--- src/rtl/key_expansion_seq.sv ---
// key_expansion_seq: iterative AES key-schedule generator, one 32-bit word per clock.
//
// Ports:
//   clk        - clock, rising edge
//   reset      - synchronous, active-high
//   start      - one-cycle request to expand key_in (ignored unless idle)
//   key_in     - cipher key, left-aligned; bits [255 -: 32*NK] are used
//   busy       - expansion in progress
//   done       - one-cycle pulse when the schedule is complete
//   key_valid  - full_key holds a complete schedule for the last accepted key
//   full_key   - round keys; round r at [128*r+127 : 128*r], w[4r] in its top word
//
// Optional build macro KEYEXP_ROUND_TAP_EN adds:
//   round_sel  - round index to tap
//   round_key  - combinational slice of full_key for round_sel; zero when
//                round_sel > NR or key_valid is low
//
// Parameters: NK (4/6/8 key words), NR and NW derived from NK.

module key_expansion_sbox (
  input  logic [7:0] a,
  output logic [7:0] y
);
  // Entry n lives at bits [8*(255-n) +: 8], i.e. entry 0x00 is the MSB byte.
  localparam logic [2047:0] TABLE = {
    128'h637c777bf26b6fc53001672bfed7ab76, 128'hca82c97dfa5947f0add4a2af9ca472c0,
    128'hb7fd9326363ff7cc34a5e5f171d83115, 128'h04c723c31896059a071280e2eb27b275,
    128'h09832c1a1b6e5aa0523bd6b329e32f84, 128'h53d100ed20fcb15b6acbbe394a4c58cf,
    128'hd0efaafb434d338545f9027f503c9fa8, 128'h51a3408f929d38f5bcb6da2110fff3d2,
    128'hcd0c13ec5f974417c4a77e3d645d1973, 128'h60814fdc222a908846eeb814de5e0bdb,
    128'he0323a0a4906245cc2d3ac629195e479, 128'he7c8376d8dd54ea96c56f4ea657aae08,
    128'hba78252e1ca6b4c6e8dd741f4bbd8b8a, 128'h703eb5664803f60e613557b986c11d9e,
    128'he1f8981169d98e949b1e87e9ce5528df, 128'h8ca1890dbfe6426841992d0fb054bb16
  };

  assign y = TABLE[{~a, 3'b000} +: 8];
endmodule

module key_expansion_seq #(
  parameter int NK = 4,
  parameter int NR = NK + 6,
  parameter int NW = 4 * (NR + 1)
) (
  input  logic                    clk,
  input  logic                    reset,
  input  logic                    start,
  input  logic [255:0]            key_in,
`ifdef KEYEXP_ROUND_TAP_EN
  input  logic [5:0]              round_sel,
  output logic [127:0]            round_key,
`endif
  output logic                    busy,
  output logic                    done,
  output logic                    key_valid,
  output logic [128*(NR+1)-1:0]   full_key
);

  typedef enum logic [1:0] {IDLE, EXPAND, FINISH} state_t;

  state_t      state, stateNext;
  logic [5:0]  wordIdx;
  logic [2:0]  phase;
  logic [7:0]  rcon;
  logic [31:0] window [NK];   // window[0] = w[i-NK], window[NK-1] = w[i-1]
  logic [31:0] prevWord, subIn, subOut, temp, newWord;
  logic        unusedKeyBits;

  // Lower key_in bits are ignored for NK < 8.
  assign unusedKeyBits = ^key_in;

  // Bit offset of schedule word k: rounds ascend from the LSB, words descend within a round.
  function automatic int unsigned wordPos(input int unsigned k);
    return 128 * (k / 4) + 32 * (3 - (k % 4));
  endfunction

  for (genvar b = 0; b < 4; b++) begin : gSbox
    key_expansion_sbox uSbox (.a(subIn[8*b +: 8]), .y(subOut[8*b +: 8]));
  end

  always_comb begin
    prevWord = window[NK-1];
    subIn    = (phase == 3'd0) ? {prevWord[23:0], prevWord[31:24]} : prevWord;
    temp     = prevWord;
    if (phase == 3'd0) begin
      temp = subOut ^ {rcon, 24'h000000};
    end else if (NK == 8 && phase == 3'd4) begin
      temp = subOut;
    end
    newWord = window[0] ^ temp;
  end

  always_comb begin
    stateNext = state;
    case (state)
      IDLE:    if (start) stateNext = EXPAND;
      EXPAND:  if (wordIdx == 6'(NW - 1)) stateNext = FINISH;
      FINISH:  stateNext = IDLE;
      default: stateNext = IDLE;
    endcase
  end

  always_ff @(posedge clk) begin
    if (reset) begin
      state <= IDLE;
    end else begin
      state <= stateNext;
    end
  end

  always_ff @(posedge clk) begin
    if (reset) begin
      busy      <= 1'b0;
      done      <= 1'b0;
      key_valid <= 1'b0;
      full_key  <= '0;
      wordIdx   <= '0;
      phase     <= '0;
      rcon      <= '0;
      for (int unsigned k = 0; k < NK; k++) window[k] <= '0;
    end else begin
      done <= 1'b0;
      case (state)
        IDLE: begin
          if (start) begin
            for (int unsigned k = 0; k < NK; k++) begin
              full_key[wordPos(k) +: 32] <= key_in[255 - 32*k -: 32];
              window[k]                  <= key_in[255 - 32*k -: 32];
            end
            wordIdx   <= 6'(NK);
            phase     <= '0;
            rcon      <= 8'h01;
            key_valid <= 1'b0;
            busy      <= 1'b1;
          end
        end
        EXPAND: begin
          for (int unsigned k = 0; k < NW; k++) begin
            if (wordIdx == 6'(k)) full_key[wordPos(k) +: 32] <= newWord;
          end
          for (int unsigned k = 0; k < NK - 1; k++) window[k] <= window[k+1];
          window[NK-1] <= newWord;
          wordIdx      <= wordIdx + 6'd1;
          if (phase == 3'(NK - 1)) begin
            phase <= '0;
            rcon  <= {rcon[6:0], 1'b0} ^ (rcon[7] ? 8'h1b : 8'h00);
          end else begin
            phase <= phase + 3'd1;
          end
        end
        FINISH: begin
          done      <= 1'b1;
          key_valid <= 1'b1;
          busy      <= 1'b0;
        end
        default: ;
      endcase
    end
  end

`ifdef KEYEXP_ROUND_TAP_EN
  always_comb begin
    round_key = '0;
    if (key_valid) begin
      for (int unsigned r = 0; r <= NR; r++) begin
        if (round_sel == 6'(r)) round_key = full_key[128*r +: 128];
      end
    end
  end
`endif

endmodule
--- config.mk ---
export PLATFORM = asap7
export DESIGN_NAME = key_expansion_seq
export DESIGN_NICKNAME = d
export VERILOG_FILES = /design/src/rtl/key_expansion_seq.sv
export SDC_FILE = /design/constraint.sdc
export NUM_CORES = 2
export LEC_CHECK = 0
export BUFFER_PORTS_ARGS = -buffer_cell BUFx4_ASAP7_75t_R
export CORE_AREA = 1 1 56.7 56.9
export CORNER = BC
export DETAILED_ROUTE_END_ITERATION = 8
export DIE_AREA = 0 0 57.7 57.9
export HOLD_SLACK_MARGIN = 2.0
export MAX_ROUTING_LAYER = M5
export SLEW_MARGIN = 10
export SYNTH_ARGS = -nofsm -noshare
export SYNTH_HDL_FRONTEND = slang
export SYNTH_SLANG_ARGS = --single-unit
--- constraint.sdc ---
# times in ps, capacitances in fF
create_clock -name clk -period 1206 [get_ports clk]
set_clock_uncertainty 10 [all_clocks]
set_input_delay 241.2 -clock clk [delete_from_list [all_inputs] [get_ports clk]]
set_output_delay 241.2 -clock clk [all_outputs]
set_load 1 [all_outputs]
==> results by group <==
Run status
  – Status: finished, violations left
  – Violated checks: max-slew violations

Floorplan
  – DIE WIDTH: 57.70 um
  – Die area: 3341 sq um
  – Die height: 57.90 um
  – Starting Density: 0.4083
  – Core area: 3097 sq um
  – Row cnt: 206
  – Num ports: 1670

Worst setup path
  – Worst path cell trace: NAND3x2 -> AO21x1 -> BUFx3 -> INVx2 -> AND2x2 -> OA211x2 -> OR5x1 -> AO32x1 -> OR3x1 -> NAND2x1 -> BUFx3 -> OA211x2
  – Critical Path Start Type: register
  – Worst path slowest cell: INVx2
  – Worst EP arrival: 937 ps
  – Worst Path Required: 1277 ps
  – Worst Path Max Fanout: 79
  – Critical path class: register to register
  – CP endpoint kind: register
  – Max incr delay on CP: 113 ps

Timing
  – RSZ-0062 raised after global routing: false
  – Min Tclk post-route: 866.0 ps
  – Worst slew margin: -0.08777
  – Final Slew Violations: 74
  – F_max: 1155 MHz
  – Tcrit/Tclk final: 0.7181
  – Slew @ Worst Pin: 348.1 ps
  – Final setup fails: 0
  – Final Hold Fails: 0
  – Hold slack: 22.71 ps
  – Fin Setup TNS: 0 ps

Global routing
  – Largest net degree at the start of global routing: 156
  – First-pass GRT wire length: 70350 um
  – M3 usage: 0.3582
  – Busiest layer in global routing: M2
  – Total routing usage reported by global routing: 0.2325
  – Number of global-route vias before repair: 90770
  – M2 GRT Util: 0.3941
  – Grt ovf: 0
  – M4 Use GR: 0.08256

CTS
  – CTS tree: done
  – Post-CTS Hold Buffers: 0
  – H-Tree Depth: 3
  – Worst-path clk slew: 14 ps
  – Max clock buf depth: 4
  – Num CTS Buffers: 91
  – CTS sink count: 1558
  – Clock insertion delay at the later pin of the skew report: 104 ps
  – Root buf cell: BUFx16f
  – Post_cts resized: 0
  – Post-CTS setup buffers: 0

Place
  – HPWL Detailed: 37170 um
  – PortBufs: 1541
  – Placed Area: 1369 sq um
  – RePlAce Congestion: 0.7331

Final layout
  – Area growth syn-to-layout: 12.38%
  – Design area: 1421 sq um
  – Share of layout cells above drive strength 1: 0.3233
  – Ant diodes: 0
  – Fin util: 0.4589
  – Fin nets: 11660

Logic synthesis
  – Yosys top cell area share: 0.3593
  – Top cells by area, synth: DFFHQNx1 36%, AO21x1 7.6%, OA211x2 6.6%
  – Netlist cell types: 51
  – Asr flop ratio synth: 0
  – Seq/Total Area, Yosys: 0.3593
  – Mean Syn Cell Area: 0.1179 sq um
  – Top cells by count, synth: 1853 x INVx1, 1558 x DFFHQNx1, 1101 x AO21x1
  – Synth Register Bits: 1558
  – Mapped Nets: 10990
  – Ys Warns: 1
  – Post-synth top area cell: DFFHQNx1
  – Main flop type after synthesis: DFFHQNx1
  – Synth Cell Area: 1264 sq um
  – Most common cell in the netlist: INVx1
  – Gate Count Post-Synth: 10730

Detailed routing
  – Routed WL per cell: 4.370 um
  – DR vias/cell: 9.245
  – DR vias: 111700
  – Initial DRT Pass Iterations: 6
  – Final WL: 52810 um
  – Remaining DRCs: 0
  – Routed Antenna Nets: 0
  – Initial detailed-routing violation count: 3204

Run
  – Max cap viols: 0

Power
  – Worst VDD drop: 2.715 mV
  – Leakage: 967.5 nW
  – Pwr/cell area: 5110 nW/um^2

Hold path
  – Hold Crit Class: register to register
[cell families after synthesis]
kind of cell | count (synthesis) | share of synthesized area
AO/OA/AOI/OAI | 3564 | 0.3168
buffers and inverters | 2974 | 0.1334
AND/OR/NAND/NOR | 2575 | 0.1838
flip-flops | 1558 | 0.3593
XOR/XNOR | 46 | 0.005846
adder cells (fa/ha/maj) | 8 | 0.0008879
[worst paths after layout]
check	from	end	slack, ps	cells after the start
max	phase[1]	full_key[1382]	340	12
max reg2reg	phase[1]	full_key[1382]	340	12
min	window[1][5]	window[0][5]	23	1
min reg2reg	window[1][5]	window[0][5]	23	1
[area by class of cell]
class / count / area (sq um)
Inverter: 1856 / 81.25
Clock buffer: 133 / 45.34
Clock inverter: 26 / 4.403
Multi-Input combinational cell: 6193 / 641.7
Sequential cell: 1558 / 454.3
Timing Repair Buffer: 1700 / 175.8
Tap cell: 620 / 18.08
Fill cell: 15710 / 1676
[flip-flops by register name (all words and copies together) (netlist names)]
signal	count
full_key	1408
state	2
busy	1
key_valid	1
done	1
wordIdx	6
rcon	8
window	128
phase	3
[metal layers]
layer  wire [um]  vias up
M5          2059        0
M4          8127     1493
M3         24770    11030
M6             0        0
M7             0        -
M1             -    37610
M2         17860    61610
[report_power, final]
group	switching (mW)	internal, mW	total, mW
Combinational	2.17	1.09	3.26
Sequential	0.0707	2.03	2.10
Clock	0.769	1.13	1.90
Total	3.01	4.25	7.26
[cells in the final DEF (no fill, tap or decap), types with 28 or more instances in the layout]
master / count
OR2x2: 28
XNOR2x2: 34
AOI22x1: 32
BUFx4: 1540
AO21x1: 1100
AOI211x1: 87
BUFx24: 84
AOI21x1: 449
INVx1: 1852
NOR2x1: 173
OAI21x1: 154
AND3x1: 318
AND5x1: 30
AND4x1: 153
AO221x1: 169
DFFHQNx1: 1558
OA211x2: 717
AO22x1: 44
OR4x1: 76
AOI221x1: 58
OR3x1: 745
AO32x1: 106
NAND2x1: 594
OA21x2: 533
AND2x2: 401
BUFx3: 121
[per-stage QoR]
stage / power, mW / cells / setup slack [ps]
2_1_floorplan: 4.696 / 10730 / 773.4
3_3_place_gp: 5.320 / 11910 / 406.9
3_5_place_dp: 5.341 / 11920 / 401.1
4_1_cts: 7.182 / 12080 / 397.3
5_1_grt: 7.362 / 12090 / 334.0
6_report: 7.261 / 12090 / 340.0
[critical path, delay by kind of cell (launching register included)]
family                 cells  cell delay, ps
and+or+nand+nor            5             286
buffers and inverters      3             218
AOI/OAI and AO/OA          4             118
DFF                        1              89
No activity file was read; power rests on OpenSTA's default activity.
